$ cat src/rtl/exec_stage_p.sv
// exec_stage_p - parametrised EX pipeline stage.
// Sits between the ID/EX and EX/MEM pipeline registers. Single-cycle ALU,
// load/store address generation, conditional inc/dec, and an iterative
// shift-add multiplier that stalls upstream for XLEN+1 edges.
//
// Ports:
//   clk, rst_n               clock, asynchronous active-low reset
//   id_valid / id_ready      upstream handshake (accept when both high)
//   mem_stall                downstream stall, freezes all EX/MEM outputs
//   fwd_a_sel / fwd_b_sel    operand source: 0,3 IDEX, 1 EXMEMALUOut, 2 MEMWBValue
//   IDEXIR, IDEXA, IDEXB     instruction and register operands
//   MEMWBValue               write-back value for forwarding
//   EXMEMIR, EXMEMALUOut,
//   EXMEMB, ex_valid         registered EX/MEM outputs
//   ex_busy                  multiply in progress
//
// Assumes XLEN > 16 (immediate is sign-extended from IR[15:0]).
//
// state | meaning
// ------+-----------------------------------------------------------
// IDLE  | accepting instructions, single-cycle ops complete here
// MUL   | one shift-add step per cycle, counter runs XLEN -> 0
// DONE  | product ready, waits for mem_stall low to register it

module exec_stage_p #(
  parameter int          XLEN       = 32,
  parameter logic [5:0]  OP_ALU     = 6'd0,
  parameter logic [5:0]  OP_LW      = 6'd35,
  parameter logic [5:0]  OP_SW      = 6'd43,
  parameter logic [5:0]  OP_CINDC   = 6'd12,
  parameter logic [5:0]  OP_BEQINIT = 6'd4
) (
  input  logic            clk,
  input  logic            rst_n,
  input  logic            id_valid,
  output logic            id_ready,
  input  logic            mem_stall,
  input  logic [1:0]      fwd_a_sel,
  input  logic [1:0]      fwd_b_sel,
  input  logic [31:0]     IDEXIR,
  input  logic [XLEN-1:0] IDEXA,
  input  logic [XLEN-1:0] IDEXB,
  input  logic [XLEN-1:0] MEMWBValue,
  output logic [31:0]     EXMEMIR,
  output logic [XLEN-1:0] EXMEMALUOut,
  output logic [XLEN-1:0] EXMEMB,
  output logic            ex_valid,
  output logic            ex_busy
);

  localparam int CW  = $clog2(XLEN + 1);
  localparam int SHW = $clog2(XLEN);
  localparam logic [XLEN-1:0] XLEN_V  = XLEN'(XLEN);
  localparam logic [CW-1:0]   CNT_INI = CW'(XLEN);
  localparam logic [CW-1:0]   CNT_ONE = CW'(1);

  localparam logic [5:0] F_MUL  = 6'd24;
  localparam logic [5:0] F_ADD  = 6'd32;
  localparam logic [5:0] F_SUB  = 6'd34;
  localparam logic [5:0] F_XOR  = 6'd50;
  localparam logic [5:0] F_NAND = 6'd51;
  localparam logic [5:0] F_SGT  = 6'd52;
  localparam logic [5:0] F_SRL  = 6'd53;
  localparam logic [5:0] F_SLL  = 6'd54;

  typedef enum logic [1:0] {
    IDLE = 2'd0,
    MUL  = 2'd1,
    DONE = 2'd2
  } state_t;

  state_t          state;
  logic [XLEN-1:0] mul_a;
  logic [XLEN-1:0] mul_b;
  logic [XLEN-1:0] mul_acc;
  logic [31:0]     mul_ir;
  logic [CW-1:0]   mul_cnt;

  logic [XLEN-1:0] a_in;
  logic [XLEN-1:0] b_in;
  logic [XLEN-1:0] imm_sext;
  logic [XLEN-1:0] alu_res;
  logic [XLEN-1:0] b_res;
  logic            is_mul;
  logic            shamt_ok;
  logic [5:0]      opcode;
  logic [5:0]      funct;

  assign opcode   = IDEXIR[31:26];
  assign funct    = IDEXIR[5:0];
  assign imm_sext = {{(XLEN-16){IDEXIR[15]}}, IDEXIR[15:0]};
  assign id_ready = (state == IDLE) && !mem_stall;

  always_comb begin
    case (fwd_a_sel)
      2'd1:    a_in = EXMEMALUOut;
      2'd2:    a_in = MEMWBValue;
      default: a_in = IDEXA;
    endcase
    case (fwd_b_sel)
      2'd1:    b_in = EXMEMALUOut;
      2'd2:    b_in = MEMWBValue;
      default: b_in = IDEXB;
    endcase
  end

  // Shift amounts at or beyond the width flush the result to zero.
  assign shamt_ok = (b_in < XLEN_V);

  // Ops that do not produce a result default to holding the registered value.
  always_comb begin
    alu_res = EXMEMALUOut;
    b_res   = EXMEMB;
    is_mul  = 1'b0;
    case (opcode)
      OP_LW, OP_SW: begin
        alu_res = a_in + imm_sext;
        b_res   = b_in;
      end
      OP_ALU: begin
        case (funct)
          F_ADD:  alu_res = a_in + b_in;
          F_SUB:  alu_res = a_in - b_in;
          F_XOR:  alu_res = a_in ^ b_in;
          F_NAND: alu_res = ~(a_in & b_in);
          F_SGT:  alu_res = {{(XLEN-1){1'b0}}, (a_in > b_in)};
          F_SRL:  alu_res = shamt_ok ? (a_in >> b_in[SHW-1:0]) : '0;
          F_SLL:  alu_res = shamt_ok ? (a_in << b_in[SHW-1:0]) : '0;
          F_MUL:  is_mul  = 1'b1;
          default: alu_res = EXMEMALUOut;
        endcase
      end
      OP_CINDC: begin
        alu_res = (a_in != '0) ? (a_in - b_in) : (a_in + b_in);
        b_res   = b_in;
      end
      OP_BEQINIT: alu_res = EXMEMALUOut;
      default:    alu_res = EXMEMALUOut;
    endcase
  end

  always_ff @(posedge clk or negedge rst_n) begin
    if (!rst_n) begin
      state       <= IDLE;
      EXMEMIR     <= '0;
      EXMEMALUOut <= '0;
      EXMEMB      <= '0;
      ex_valid    <= 1'b0;
      ex_busy     <= 1'b0;
      mul_a       <= '0;
      mul_b       <= '0;
      mul_acc     <= '0;
      mul_ir      <= '0;
      mul_cnt     <= '0;
    end else begin
      case (state)
        IDLE: begin
          if (!mem_stall) begin
            if (id_valid && is_mul) begin
              mul_a    <= a_in;
              mul_b    <= b_in;
              mul_acc  <= '0;
              mul_ir   <= IDEXIR;
              mul_cnt  <= CNT_INI;
              ex_busy  <= 1'b1;
              state    <= MUL;
              EXMEMIR  <= '0;
              ex_valid <= 1'b0;
            end else if (id_valid) begin
              EXMEMIR     <= IDEXIR;
              EXMEMALUOut <= alu_res;
              EXMEMB      <= b_res;
              ex_valid    <= 1'b1;
            end else begin
              EXMEMIR  <= '0;
              ex_valid <= 1'b0;
            end
          end
        end

        MUL: begin
          // Iteration continues under mem_stall; only the outputs freeze.
          if (mul_b[0]) mul_acc <= mul_acc + mul_a;
          mul_a   <= mul_a << 1;
          mul_b   <= mul_b >> 1;
          mul_cnt <= mul_cnt - 1'b1;
          if (mul_cnt == CNT_ONE) state <= DONE;
          if (!mem_stall) begin
            EXMEMIR  <= '0;
            ex_valid <= 1'b0;
          end
        end

        DONE: begin
          if (!mem_stall) begin
            EXMEMALUOut <= mul_acc;
            EXMEMIR     <= mul_ir;
            ex_valid    <= 1'b1;
            ex_busy     <= 1'b0;
            state       <= IDLE;
          end
        end

        default: state <= IDLE;
      endcase
    end
  end

endmodule

$ cat config.mk
export PLATFORM = asap7
export DESIGN_NAME = exec_stage_p
export DESIGN_NICKNAME = d
export VERILOG_FILES = /design/src/rtl/exec_stage_p.sv
export SDC_FILE = /design/constraint.sdc
export NUM_CORES = 1
export LEC_CHECK = 0
export CORE_MARGIN = 1
export CORE_UTILIZATION = 59
export CORNER = TC
export CTS_CLUSTER_DIAMETER = 40
export CTS_CLUSTER_SIZE = 20
export DETAILED_ROUTE_END_ITERATION = 7
export DONT_BUFFER_PORTS = 1
export PLACE_DENSITY_LB_ADDON = 0.05
export SYNTH_ARGS = -nofsm -noshare
export SYNTH_HDL_FRONTEND = slang
export SYNTH_SLANG_ARGS = --single-unit
$ cat constraint.sdc
# times in ps, capacitances in fF
create_clock -name clk -period 770 [get_ports clk]
set_input_delay 231 -clock clk [delete_from_list [all_inputs] [get_ports clk]]
set_output_delay 231 -clock clk [all_outputs]
set_load 5 [all_outputs]
# Word level (Yosys, flattened, before mapping)
# Cells that the tools add are included.
[word_totals]
out_inout_bits = 99
inputBits = 136
wordCells = 119
reg_bits = 234
[op_classes]
shift = 2
n_reduce_logical = 19
order_cmp = 2
n_mux = 47
add_sub_neg = 5
bitwise = 5
n_eq_ne = 28
[op_table]
columns = ["cell", "n"]
rows = [
  ["two-way mux 32 bit", 19],
  ["one-hot mux 32 bit (2 select lines)", 6],
  ["one-hot mux 32 bit (7 select lines)", 1],
  ["one-hot mux 32 bit (3 select lines)", 2],
  ["adder 32 bit", 3],
  ["equality test 6 bit, second input constant", 9],
  ["AND 32 bit", 1],
  ["> comparator 32 bit", 1],
  ["less-than comparator 32 x 6 -> 1 bit, second input constant", 1],
  ["NOT 32 bit", 1],
  ["nonzero test 32 bit", 1],
  ["<< shifter 32 x 5 -> 32 bit", 1],
  [">> shifter 32 x 5 -> 32 bit", 1],
  ["subtractor 32 bit", 1],
  ["bitwise XOR 32 bit", 1],
  ["AND reduction 4 bit", 4],
  ["!= test 2 bit, second input constant", 7],
  ["two-way mux 6 bit", 2],
  ["one-hot mux 6 bit (2 select lines)", 1],
  ["two-way mux 1 bit", 9],
  ["!= test 9 x 2 -> 1 bit, second input constant", 1],
  ["two-way mux 2 bit", 4],
  ["AND reduction 7 bit", 1],
  ["equality test 2 x 1 -> 1 bit, second input constant", 3],
  ["other kinds (21)", 27],
]

# Depth between registers and ports, before layout
# Gate-level depths: netlist of the first run.
[logic_depth]
depth_word = 10
ltp_mapped = 19
depth_no_buf = 16

# Worst setup path before layout of the first run
# OpenSTA, ideal clock, no wires.
[synth_timing]
path_type = "in2reg"
from = "input port fwd_b_sel[1]"
to = "register EXMEMALUOut[20]"
required_ps = 741.4
path_stages = 19
setup_slack_ps = -28.2
arrival_ps = 769.6
n_path_buf = 4
setup_ps = 28.6
cell_sequence = "BUFx6f > BUFx6f > AND2x2 > OR3x1 > AND2x2 > INVx2 > BUFx2 > BUFx2 > FAx1 > INVx1 > AO221x1 > AO21x1 > OR3x1 > AO21x1 > OA21x2 > XNOR2x2 > AO221x1 > OA211x2 > AOI221x1"
[synth_via]
elab_chain_len = 10
elab_cells_between_ends = 20
classes_between = "2 x add/sub; 1 x order compare; 2 x eq/ne; 2 x shift; 10 x mux; 3 x bitwise"
[synth_rtl]
columns = ["element", "line", "text"]
rows = [
  ["start: declaration", "39", "input logic [1:0] fwd_b_sel,"],
  ["equality test 2 bit or equality test 2 x 1 -> 1 bit (tied branches)", "100", "case (fwd_b_sel)"],
  ["one-hot mux 32 bit (2 select lines) (*)", "100", ""],
  ["less-than comparator 32 x 6 -> 1 bit, or another cell as far along", "108", "assign shamt_ok = (b_in < XLEN_V);"],
  ["two-way mux 32 bit, or another cell as far along", "128", "F_SLL: alu_res = shamt_ok ? (a_in << b_in[SHW-1:0]) : '0;"],
  ["one-hot mux 32 bit (7 select lines)", "121", "case (funct)"],
  ["one-hot mux 32 bit (3 select lines) (*)", "115", "case (opcode)"],
  ["two-way mux 32 bit (*)", "169", "end else if (id_valid) begin"],
  ["two-way mux 32 bit (*)", "159", "if (id_valid && is_mul) begin"],
  ["two-way mux 32 bit (*)", "158", "if (!mem_stall) begin"],
  ["one-hot mux 32 bit (2 select lines) (*)", "156", "case (state)"],
  ["end signal: assignment", "171", "EXMEMALUOut <= alu_res;"],
  ["end signal: assignment", "196", "EXMEMALUOut <= mul_acc;"],
  ["end: declaration", "45", "output logic [XLEN-1:0] EXMEMALUOut,"],
]
# Every way passes the cells marked *; elsewhere a longest branch is shown, timed or not. The select of a mux whose other input is x is not followed.
# A chain may end at the register's enable or synchronous reset.

# Final worst setup path of the first run
[layout_timing]
from = "input port fwd_b_sel[0]"
to = "register EXMEMALUOut[31]"
# The elaborated chain is that of the path after synthesis.

==> results of run 1 <==
[final timing paths]
check	start	endpoint	slack [ps]	depth (start not counted)
setup / recovery	fwd_b_sel[0]	EXMEMALUOut[31]$_DFFE_PN0P_	52	14
hold / removal	mul_ir[4]$_DFFE_PN0P_	mul_ir[4]$_DFFE_PN0P_	56	1
setup reg to reg	EXMEMALUOut[1]$_DFFE_PN0P_	EXMEMALUOut[23]$_DFFE_PN0P_	153	14
hold reg to reg	mul_ir[4]$_DFFE_PN0P_	mul_ir[4]$_DFFE_PN0P_	56	1
max in group asynchronous	rst_n	mul_b[14]$_DFFE_PN0P_	401	2
min in group asynchronous	rst_n	mul_acc[29]$_DFFE_PN0P_	117	0
[logic make-up (layout without fill, tap and decap cells)]
logic type | count (synthesis) | after routing | share of synthesized area, %
compound gates | 1284 | 1284 | 37.0
simple gates | 1196 | 1196 | 25.0
buf+inv | 562 | 435 | 7.76
flops | 234 | 234 | 19.8
xor+xnor | 206 | 206 | 7.39
fa+ha+maj | 102 | 102 | 3.06
other cells | 1 | 234 | 0.00975
[routing by layer]
layer | GRT usage, % | share of wire [%] | up-vias
M4 | 13.5 | 21 | 730
M5 | 5.74 | 5.1 | 87
M1 | - | - | 13191
M7 | 0.295 | 0.15 | -
M6 | 1.11 | 0.83 | 13
M3 | 39.4 | 43 | 4842
M2 | 45.4 | 30 | 21564
[power by group through the flow]
stage | combinational [W] | clock, W | sequential (W)
2_1_floorplan | 0.000568 | 0 | 0.000243
3_3_place_gp | 0.000658 | 0 | 0.000243
3_5_place_dp | 0.000661 | 0 | 0.000243
4_1_cts | 0.000663 | 0.000256 | 0.000237
5_1_grt | 0.000692 | 0.000266 | 0.000237
6_report | 0.000687 | 0.000254 | 0.000237
[worst max-delay path: stages]
cell and delay, ps:
INVx2_ASAP7_75t_R 38, BUFx3_ASAP7_75t_R 45, OR3x1_ASAP7_75t_R 46, NAND2x1_ASAP7_75t_R 22, BUFx10_ASAP7_75t_R 34, OA211x2_ASAP7_75t_R 82, OR3x1_ASAP7_75t_R 30, OA21x2_ASAP7_75t_R 23
OA22x2_ASAP7_75t_R 33, AO21x1_ASAP7_75t_R 27, OA211x2_ASAP7_75t_R 35, OAI21x1_ASAP7_75t_R 11, AO31x2_ASAP7_75t_R 26, OA31x2_ASAP7_75t_R 26
[flip-flops by register name, summed over array words and instances, names as in the netlist]
signal	flops
ex_busy	1
EXMEMALUOut	32
mul_b	32
mul_ir	32
EXMEMB	32
ex_valid	1
EXMEMIR	32
mul_cnt	6
mul_acc	32
mul_a	32
state	2
[cells in the final DEF, fill, tap and decap left out, types with 66 or more instances in the layout]
cell	n
AND2x2_ASAP7_75t_R	246
AND3x1_ASAP7_75t_R	89
AO211x2_ASAP7_75t_R	86
AO21x1_ASAP7_75t_R	260
AO221x1_ASAP7_75t_R	90
AOI211x1_ASAP7_75t_R	66
BUFx3_ASAP7_75t_R	103
DFFASRHQNx1_ASAP7_75t_R	234
INVx1_ASAP7_75t_R	288
MAJx2_ASAP7_75t_R	97
NAND2x1_ASAP7_75t_R	188
NOR2x1_ASAP7_75t_R	147
OA211x2_ASAP7_75t_R	183
OA21x2_ASAP7_75t_R	243
OA222x2_ASAP7_75t_R	66
OAI21x1_ASAP7_75t_R	85
OR2x2_ASAP7_75t_R	108
OR3x1_ASAP7_75t_R	171
OR4x1_ASAP7_75t_R	118
TIEHIx1_ASAP7_75t_R	234
XNOR2x2_ASAP7_75t_R	162
[cell type report]
cell class              count  share of cell area (%)
clock inverters             2                  0.0537
multi-input cells        2788                    70.4
flip-flops and latches    234                    19.2
repair buffers            124                    2.75
tie cells                 234                    2.22
clock buffers              15                   0.947
well taps                 253                    1.60
inverters                 294                    2.82
[per-stage QoR]
step                      worst slack (ps)  instances  area [um^2]  utilization, %  hold slack [ps]
after detailed placement              32.0       3926          457            60.8             56.0
final                                 51.8       3944          462            61.5             56.4
after floorplan                       5.01       3818          459               -             53.9
after global routing                  97.3       3944          462            61.5             58.0
after CTS                              126       3943          461            61.4             56.1
after global placement                38.2       3926          457            60.8             56.0
[Yosys cell counts (6+ instances only)]
library cell	n
AO31x2_ASAP7_75t_R	6
BUFx4f_ASAP7_75t_R	10
AO211x2_ASAP7_75t_R	86
BUFx2_ASAP7_75t_R	218
OAI22x1_ASAP7_75t_R	24
XNOR2x1_ASAP7_75t_R	7
AO221x1_ASAP7_75t_R	90
XOR2x2_ASAP7_75t_R	37
NOR2x1_ASAP7_75t_R	147
OAI21x1_ASAP7_75t_R	85
AND2x2_ASAP7_75t_R	247
AND4x1_ASAP7_75t_R	33
AND3x1_ASAP7_75t_R	89
NOR3x1_ASAP7_75t_R	50
OR4x1_ASAP7_75t_R	118
OA211x2_ASAP7_75t_R	183
AOI221x1_ASAP7_75t_R	11
MAJx2_ASAP7_75t_R	97
OR5x1_ASAP7_75t_R	23
AO21x1_ASAP7_75t_R	260
DFFASRHQNx1_ASAP7_75t_R	234
OR3x1_ASAP7_75t_R	172
INVx1_ASAP7_75t_R	288
NAND2x1_ASAP7_75t_R	188
AOI211x1_ASAP7_75t_R	66
OA21x2_ASAP7_75t_R	243
AOI22x1_ASAP7_75t_R	6
OA31x2_ASAP7_75t_R	27
BUFx3_ASAP7_75t_R	26
OA222x2_ASAP7_75t_R	66
BUFx6f_ASAP7_75t_R	9
XNOR2x2_ASAP7_75t_R	162
AO32x1_ASAP7_75t_R	30
OR2x2_ASAP7_75t_R	108
AO22x1_ASAP7_75t_R	30
AOI21x1_ASAP7_75t_R	42
AND5x1_ASAP7_75t_R	9
OA22x2_ASAP7_75t_R	13
==> metrics.cfg, run 1 <==
[outcome]
outcome=complete, but fails checks
violations=max-slew violations

[cells_and_area]
diodes=0
drive_above_1_share_pct=39.2
final-seq-area_um2=88.7
filler_cell_count=4036
nNetsFinal=3832
syn_to_final_growth_pct=2.93
multi_input_comb_area_um2=325

[clocking]
insertion_delay_to_the_later_sink_of_the_worst_skew_pair_ps=92
cts-root-buf=BUFx8_ASAP7_75t_R
cts.clk_slew.worst_paths_ps=16
postCtsSetupRepairBufs=0
post_cts_sizing=0
cts_hold_buffers=0
clock_sinks=234
cts_h_tree_depth=1
cts_tree=built
clock_tree.buffer_depth=3
tritoncts.num_buffers=15

[flow_run]
timing.max_cap.violations=0

[global_route]
largest_net_degree_at_the_start_of_global_routing=167
first_global_vias=33167
grt.total_usage_pct=21.2
globalRouteOverflowTotal=0
grt_first_pass_wirelength_um=22100

[synth]
synthesis.yosys.warnings=1
async_reset_ff_share_pct=100
netlist_top_cells_area=DFFASRHQNx1_ASAP7_75t_R (20%), XNOR2x2_ASAP7_75t_R (5.8%), OA21x2_ASAP7_75t_R (5.5%)
gate_count_of_the_mapped_netlist=3585
synth_top_area_share_pct=19.8
ys_flop_type=DFFASRHQNx1_ASAP7_75t_R
ys_ff_latch=234
synth_cell_types=53
seq_area_frac_synth_pct=19.8
postSynthAreaPerCell_um2=0.125
synthDominantAreaCellType=DFFASRHQNx1_ASAP7_75t_R
syn_area_um2=449

[floorplan]
design.die.area_um2=875
initial_core_util_pct=59.7
row_count=101
die_width_um=29.6
core_um2=751
ios=235
die_height_um=29.6

[sta]
final_max_slew_viol_count=15
final.min_clock_period_ps=718
report.final.setup_viol=0
maximum_frequency_from_static_timing_analysis_ghz=1.39
worst_slew_pin_slew_ps=331
timing.clock.skew_ps=9.92
slew_margin_rel_pct=-3.52
final_min_period_over_clock_period_pct=93.3
setup_repair_after_global_routing_missed_its_margin=false
finalSetupTns_ps=0
report.final.hold_viol_count=0

[detailed_routing]
drt-m2-wl_um=4840
via_to_cell_ratio=10.3
route.vias.total=40427
postRouteWirelength_um=16200
drc_errors=0
first_pass_iters=5
drt_first_iter_violations=1391
wl_per_cell_um=4.11
final_antenna_net_count=0
routed_length_on_m3_um=7050
route.m4.wl_um=3340

[power_and_ir_drop]
design_power_total_w=0.00118
leakage_nw=361
comb_power_share_pct=58.3
power.density_nw_per_um2=2550
ir_worst_vdd_uv=1780
swShare_pct=43.7
power_frac_seq_pct=20.1
clock_power_share_pct=21.6
switching_power_w=0.000515
p_int_w=0.000663

[critical_path]
timing.setup.critical_path_class=in -> reg
cp_max_fo=59
arrival_worst_endpoint_ps=789
endpoint_kind=flip-flop
setup.worst_path.start_class=primary input
worst_ep_required_time_ps=841

[place]
io_port_bufs=0
dp.final_hpwl_um=13000
finalWeightedCongestion=0.743

[hold_path]
min-delay-path-class=reg -> reg

(Power assumes the default switching activity.)
==> inputs of run 2 (changes only) <==
--- a/config.mk
+++ b/config.mk
@@ -5,6 +5,7 @@
 export SDC_FILE = /design/constraint.sdc
 export NUM_CORES = 1
 export LEC_CHECK = 0
+export CORE_ASPECT_RATIO = 1.4
 export CORE_MARGIN = 1
 export CORE_UTILIZATION = 59
 export CORNER = TC
==> run 2 against run 1 <==
Against the previous run:
- the flow now finishes without violations
- count of clock-buffer cells in the layout is the same
- die area grew 0.18%
- utilization shrank 0.29 points
- critical path type unchanged
- largest power group unchanged
- highest routed layer unchanged
==> metrics.cfg, run 2 (synthesized netlist as in run 1, its figures left out) <==
[critical_path]
crit_path_frequent_cell=AO221x1_ASAP7_75t_R
cpPeakStageDelay_ps=57  ; -25 ps
critical_path.cell_chain=INVx3, BUFx6f, AO211x2, AO211x2, AND4x1, AO32x1, AO221x1, AO31x2, AO21x1, XNOR2x2, AO221x1, AO221x1, OA211x2
cp_max_fo=97  ; +64%
worst_ep_required_time_ps=847  ; +7 ps
endpoint_kind=flip-flop
arrival_worst_endpoint_ps=804  ; +15 ps
setup.worst_path.start_class=primary input
cp.buffers_inverters=2  ; -1
crit_path_top_delay_cell=AO211x2_ASAP7_75t_R
path_delay_family=compound AO/OA/AOI/OAI gates
timing.setup.critical_path_class=in -> reg

[clocking]
cts_h_tree_depth=1  ; unchanged
cts_hold_buffers=0  ; unchanged
clock_sinks=234  ; unchanged
insertion_delay_to_the_later_sink_of_the_worst_skew_pair_ps=91  ; about the same
cts.clk_slew.worst_paths_ps=16  ; about the same
postCtsSetupRepairBufs=0  ; unchanged
cts-root-buf=BUFx8_ASAP7_75t_R
tritoncts.num_buffers=15  ; unchanged
post_cts_sizing=0  ; unchanged
clock_tree.buffer_depth=3  ; unchanged
cts_tree=built

[floorplan]
row_count=120  ; +19%
design.die.area_um2=876  ; +0.18%
die_height_um=34.6  ; +17%
die_width_um=25.3  ; -14%
ios=235  ; unchanged
core_um2=754  ; +0.41%
initial_core_util_pct=59.5  ; -0.24 points

[detailed_routing]
first_pass_iters=5  ; unchanged
final_antenna_net_count=0  ; unchanged
drc_errors=0  ; unchanged
routed_length_on_m3_um=7460  ; +5.9%
drt_first_iter_violations=1389  ; -0.14%
postRouteWirelength_um=15700  ; -3.3%
drt-m2-wl_um=4570  ; -5.6%
route.m4.wl_um=2550  ; -24%
route.vias.total=39694  ; -1.8%
wl_per_cell_um=3.99  ; -2.9%
via_to_cell_ratio=10.1  ; -1.4%

[sta]
finalSetupTns_ps=0  ; unchanged
final_max_slew_viol_count=0  ; -15
maximum_frequency_from_static_timing_analysis_ghz=1.38  ; -1.1%
slew_margin_rel_pct=14.7  ; +18 points
report.final.setup_viol=0  ; unchanged
report.final.hold_viol_count=0  ; unchanged
timing.clock.skew_ps=9.56  ; -0.353 ps
postLayoutSetupSlackWorst_ps=43.6  ; -8.21 ps
worst_slew_pin_slew_ps=273  ; -58.2 ps
final.min_clock_period_ps=726  ; +8.21 ps
final_min_period_over_clock_period_pct=94.3  ; +1.1 points
setup_repair_after_global_routing_missed_its_margin=false

[place]
io_port_bufs=0  ; unchanged
finalWeightedCongestion=0.786  ; +5.9%
dp_worst_setup_slack_ps=18.3  ; -13.6 ps
dp.final_hpwl_um=12600  ; -3.1%

[cells_and_area]
syn_to_final_growth_pct=2.86  ; about the same
mostFrequentLayoutCell=INVx1_ASAP7_75t_R
filler_cell_count=4195  ; +3.9%
drive_above_1_share_pct=39.1  ; about the same
diodes=0  ; unchanged
nNetsFinal=3830  ; -0.052%
layout_common_cells=INVx1_ASAP7_75t_R (288), AO21x1_ASAP7_75t_R (260), AND2x2_ASAP7_75t_R (246), OA21x2_ASAP7_75t_R (243)

[global_route]
grt_first_pass_wirelength_um=21700  ; -1.7%
largest_net_degree_at_the_start_of_global_routing=194  ; +16%
globalRouteOverflowTotal=0  ; unchanged
grt.total_usage_pct=20.5  ; -0.69 points
first_global_vias=33371  ; +0.62%

[flow_run]
timing.max_cap.violations=0  ; unchanged

[power_and_ir_drop]
leakage_nw=361  ; about the same
ir_worst_vdd_uv=1860  ; +4.7%
design_power_total_w=0.00117  ; -0.84%
power.density_nw_per_um2=2530  ; -0.77%

[outcome]
outcome=completed

[hold_path]
min-delay-path-class=reg -> reg

run 2: stage by stage:
stage / utilization [%] / instances / hold WS [ps] / instance area [um^2]
after global routing: 61.2 / 3929 / 57.4 / 462
final: 61.2 / 3929 / 55.6 / 462
after floorplan: - / 3818 / 53.9 / 459
after global placement: 60.5 / 3911 / 55.8 / 456
after detailed placement: 60.5 / 3911 / 56.3 / 456
after CTS: 61.1 / 3928 / 56.4 / 461
run 2: worst paths after layout:
check	slack, ps	endpoint	depth (start not counted)	start
hold reg to reg	56	mul_ir[3]$_DFFE_PN0P_	1	mul_ir[3]$_DFFE_PN0P_
setup reg to reg	173	EXMEMALUOut[26]$_DFFE_PN0P_	15	EXMEMALUOut[1]$_DFFE_PN0P_
min in group asynchronous	119	EXMEMB[22]$_DFFE_PN0P_	0	rst_n
hold / removal	56	mul_ir[3]$_DFFE_PN0P_	1	mul_ir[3]$_DFFE_PN0P_
setup / recovery	44	EXMEMALUOut[26]$_DFFE_PN0P_	13	fwd_a_sel[1]
max in group asynchronous	470	EXMEMB[6]$_DFFE_PN0P_	2	rst_n
run 2: worst reg2reg max path, stage delays in order, from the launching register on:
cell                     delay (ps)
DFFASRHQNx1_ASAP7_75t_R          94
NOR2x1_ASAP7_75t_R               37
OR3x1_ASAP7_75t_R                45
NAND2x2_ASAP7_75t_R              29
INVx2_ASAP7_75t_R                26
FAx1_ASAP7_75t_R                 34
INVx1_ASAP7_75t_R                25
AO221x1_ASAP7_75t_R              40
AO32x1_ASAP7_75t_R               39
AO211x2_ASAP7_75t_R              34
AO31x2_ASAP7_75t_R               31
AO21x1_ASAP7_75t_R               26
XNOR2x2_ASAP7_75t_R              28
AO221x1_ASAP7_75t_R              31
AO221x1_ASAP7_75t_R              31
OA211x2_ASAP7_75t_R              37
run 2: power breakdown:
group | internal [W] | switching, W | total [W]
Clock | 0.000122 | 0.000131 | 0.000253
Sequential | 0.000236 | 0.00000100 | 0.000237
Combinational | 0.000306 | 0.000373 | 0.000679
Total | 0.000664 | 0.000504 | 0.00117
run 2: layer usage:
layer / vias up / global-route usage, % / part of all wire, %
M2: 21583 / 42.9 / 29
M6: 4 / 0 / 0.21
M7: - / 0.0762 / 0.038
M3: 4273 / 41.8 / 48
M4: 615 / 7.56 / 16
M1: 13185 / - / -
M5: 34 / 8.33 / 6.8
run 2: cell type report:
type | count | area, um^2 | share of cell area, %
Inverter | 294 | 13.0 | 2.82
Timing Repair Buffer | 122 | 12.8 | 2.77
Tie cell | 234 | 10.2 | 2.22
Clock inverter | 2 | 0.248 | 0.0537
Clock buffer | 15 | 4.37 | 0.948
Sequential cell | 234 | 88.7 | 19.2
Tap cell | 240 | 7.00 | 1.52
Multi-Input combinational cell | 2788 | 325 | 70.5
==> inputs of run 3 (changes only) <==
--- a/config.mk
+++ b/config.mk
@@ -5,7 +5,7 @@
 export SDC_FILE = /design/constraint.sdc
 export NUM_CORES = 1
 export LEC_CHECK = 0
-export CORE_ASPECT_RATIO = 1.4
+export CORE_ASPECT_RATIO = 1.2
 export CORE_MARGIN = 1
 export CORE_UTILIZATION = 59
 export CORNER = TC
==> run 3 against run 2 <==
Against the previous run:
- clock skew increased by 2.0 ps
- cell count increased by 1.0%
- utilization increased by 0.35 points
- non-clock buffer count increased by 3
- critical path depth unchanged
- critical endpoint unchanged
==> metrics.cfg, run 3 (synthesized netlist as in run 1, its figures left out) <==
[power_and_ir_drop]
design_power_total_w=0.00117  ; about the same
leakage_nw=362  ; +0.37%
swShare_pct=43.2  ; about the same
switching_power_w=0.000505  ; about the same
comb_power_share_pct=58.0  ; about the same
clock_power_share_pct=21.7  ; about the same
power_frac_seq_pct=20.3  ; about the same
p_int_w=0.000664  ; about the same
ir_worst_vdd_uv=1530  ; -18%
power.density_nw_per_um2=2520  ; -0.32%

[cells_and_area]
drive_above_1_share_pct=39.2  ; +0.049 points
layout_common_cells=INVx1_ASAP7_75t_R (288), AO21x1_ASAP7_75t_R (260), AND2x2_ASAP7_75t_R (246), OA21x2_ASAP7_75t_R (243)
mostFrequentLayoutCell=INVx1_ASAP7_75t_R
nNetsFinal=3833  ; +0.078%
syn_to_final_growth_pct=3.25
diodes=0  ; unchanged
filler_cell_count=4014  ; -4.3%

[sta]
report.final.hold_viol_count=0  ; unchanged
report.final.setup_viol=0  ; unchanged
setup_repair_after_global_routing_missed_its_margin=false
worst_hold_slack_ps=56.2  ; +0.605 ps
postLayoutSetupSlackWorst_ps=58.3  ; +14.7 ps
final.min_clock_period_ps=712  ; -14.7 ps
slew_margin_rel_pct=7.84  ; -6.8 points
final_max_slew_viol_count=0  ; unchanged
maximum_frequency_from_static_timing_analysis_ghz=1.41  ; +2.1%
final_min_period_over_clock_period_pct=92.4  ; -1.9 points
timing.clock.skew_ps=11.5  ; +1.96 ps
worst_slew_pin_slew_ps=295  ; +21.8 ps
finalSetupTns_ps=0  ; unchanged

[clocking]
postCtsSetupRepairBufs=0  ; unchanged
cts.clk_slew.worst_paths_ps=16  ; about the same
tritoncts.num_buffers=15  ; unchanged
cts_hold_buffers=0  ; unchanged
post_cts_sizing=0  ; unchanged
cts_tree=built
cts-root-buf=BUFx8_ASAP7_75t_R
cts_h_tree_depth=1  ; unchanged
clock_tree.buffer_depth=3  ; unchanged
clock_sinks=234  ; unchanged
insertion_delay_to_the_later_sink_of_the_worst_skew_pair_ps=93  ; +2 ps

[global_route]
largest_net_degree_at_the_start_of_global_routing=191  ; -1.5%
grt_first_pass_wirelength_um=21600  ; -0.32%
grt.total_usage_pct=20.4  ; -0.12 points
globalRouteOverflowTotal=0  ; unchanged
first_global_vias=33424  ; +0.16%

[floorplan]
row_count=111  ; -7.5%
core_um2=753  ; -0.20%
ios=235  ; unchanged
die_height_um=32.2  ; -7.0%
design.die.area_um2=875  ; -0.13%
die_width_um=27.2  ; +7.4%
initial_core_util_pct=59.6  ; +0.12 points

[critical_path]
cpPeakStageDelay_ps=51  ; -6 ps
timing.setup.critical_path_class=in -> reg
rrSetupSlack_ps=178  ; +5 ps
crit_path_top_delay_cell=XNOR2x2_ASAP7_75t_R
cp.buffers_inverters=2  ; unchanged
critical_path.cell_chain=INVx4, BUFx24, AO211x2, AND2x2, XNOR2x2, OR4x1, OR5x1, OA22x2, AND2x2, XNOR2x1, AO221x1, AO221x1, OA211x2
path_delay_family=compound AO/OA/AOI/OAI gates
setup.worst_path.start_class=primary input
worst_ep_required_time_ps=850  ; +3 ps
cp_max_fo=97  ; unchanged
arrival_worst_endpoint_ps=792  ; -12 ps
endpoint_kind=flip-flop

[detailed_routing]
final_antenna_net_count=0  ; unchanged
postRouteWirelength_um=15600  ; -0.40%
first_pass_iters=5  ; unchanged
drc_errors=0  ; unchanged
via_to_cell_ratio=9.98  ; -1.2%
drt_first_iter_violations=1266  ; -8.9%
wl_per_cell_um=3.94  ; -1.4%
route.vias.total=39614  ; -0.20%

[place]
finalWeightedCongestion=0.753  ; -4.2%
io_port_bufs=0  ; unchanged
dp_worst_setup_slack_ps=20.4  ; +2.11 ps
dp.final_hpwl_um=12600  ; -0.60%

[hold_path]
min-delay-path-class=reg -> reg

[flow_run]
timing.max_cap.violations=0  ; unchanged

[outcome]
outcome=completed

## run 3: cell types whose count changed in the layout (fill, tap and decap cells not counted)
cell	delta
BUFx10_ASAP7_75t_R	+1
BUFx3_ASAP7_75t_R	-2
BUFx6f_ASAP7_75t_R	+4
## run 3: through the flow
step                      cell area [um^2]  cells  util (%)
after floorplan                        459   3818         -
after global placement                 458   3952      60.9
after detailed placement               458   3952      60.9
after CTS                              463   3969      61.5
after global routing                   463   3970      61.6
final                                  463   3970      61.6
## run 3: power by group through the flow
| stage | Combinational (W) | Clock, W | Sequential (W) |
|---|---|---|---|
| after floorplan | 0.000568 | 0 | 0.000243 |
| after global placement | 0.000653 | 0 | 0.000243 |
| after detailed placement | 0.000657 | 0 | 0.000243 |
| after CTS | 0.000658 | 0.000256 | 0.000237 |
| after global routing | 0.000687 | 0.000266 | 0.000237 |
| final | 0.000678 | 0.000254 | 0.000237 |
## run 3: layer usage
| metal | track usage, % | part of all wire [%] | wire [um] |
|---|---|---|---|
| M2 | 42.3 | 29 | 4550 |
| M3 | 40.0 | 46 | 7220 |
| M4 | 10.7 | 18 | 2840 |
| M5 | 7.20 | 6.2 | 963 |
| M6 | 0.0143 | 0.20 | 31 |
| M7 | 0.304 | 0.16 | 25 |
## run 3: layout make-up
type | instances | area, um^2 | area share (%)
sequential | 234 | 88.7 | 19.1
tap | 278 | 8.11 | 1.75
multi-input combinational | 2788 | 325 | 70.2
inverter | 294 | 13.0 | 2.81
clock inverter | 2 | 0.248 | 0.0535
tie | 234 | 10.2 | 2.21
clock buffer | 15 | 4.37 | 0.944
timing repair buffer | 125 | 13.4 | 2.89
## run 3: worst reg2reg max path: stages, from the launching register on
cell and delay, ps:
DFFASRHQNx1_ASAP7_75t_R 87, NOR2x1_ASAP7_75t_R 26, OR3x2_ASAP7_75t_R 50, AND2x4_ASAP7_75t_R 27
BUFx6f_ASAP7_75t_R 33, OA211x2_ASAP7_75t_R 110, AO21x1_ASAP7_75t_R 30, AO21x1_ASAP7_75t_R 30
OA221x2_ASAP7_75t_R 33, AO221x1_ASAP7_75t_R 34, AND3x1_ASAP7_75t_R 22, AO221x1_ASAP7_75t_R 29
OA211x2_ASAP7_75t_R 36, AOI221x1_ASAP7_75t_R 17
## run 3: path summary, 6_finish.rpt
kind                                            start                          end  depth (start not counted)
max reg2reg                EXMEMALUOut[1]$_DFFE_PN0P_  EXMEMALUOut[20]$_DFFE_PN0P_                         13
min reg2reg                     mul_ir[3]$_DFFE_PN0P_        mul_ir[3]$_DFFE_PN0P_                          1
min                             mul_ir[3]$_DFFE_PN0P_        mul_ir[3]$_DFFE_PN0P_                          1
max in group asynchronous                       rst_n        EXMEMB[2]$_DFFE_PN0P_                          2
max                                      fwd_b_sel[1]  EXMEMALUOut[26]$_DFFE_PN0P_                         13
min in group asynchronous                       rst_n  EXMEMALUOut[28]$_DFFE_PN0P_                          0
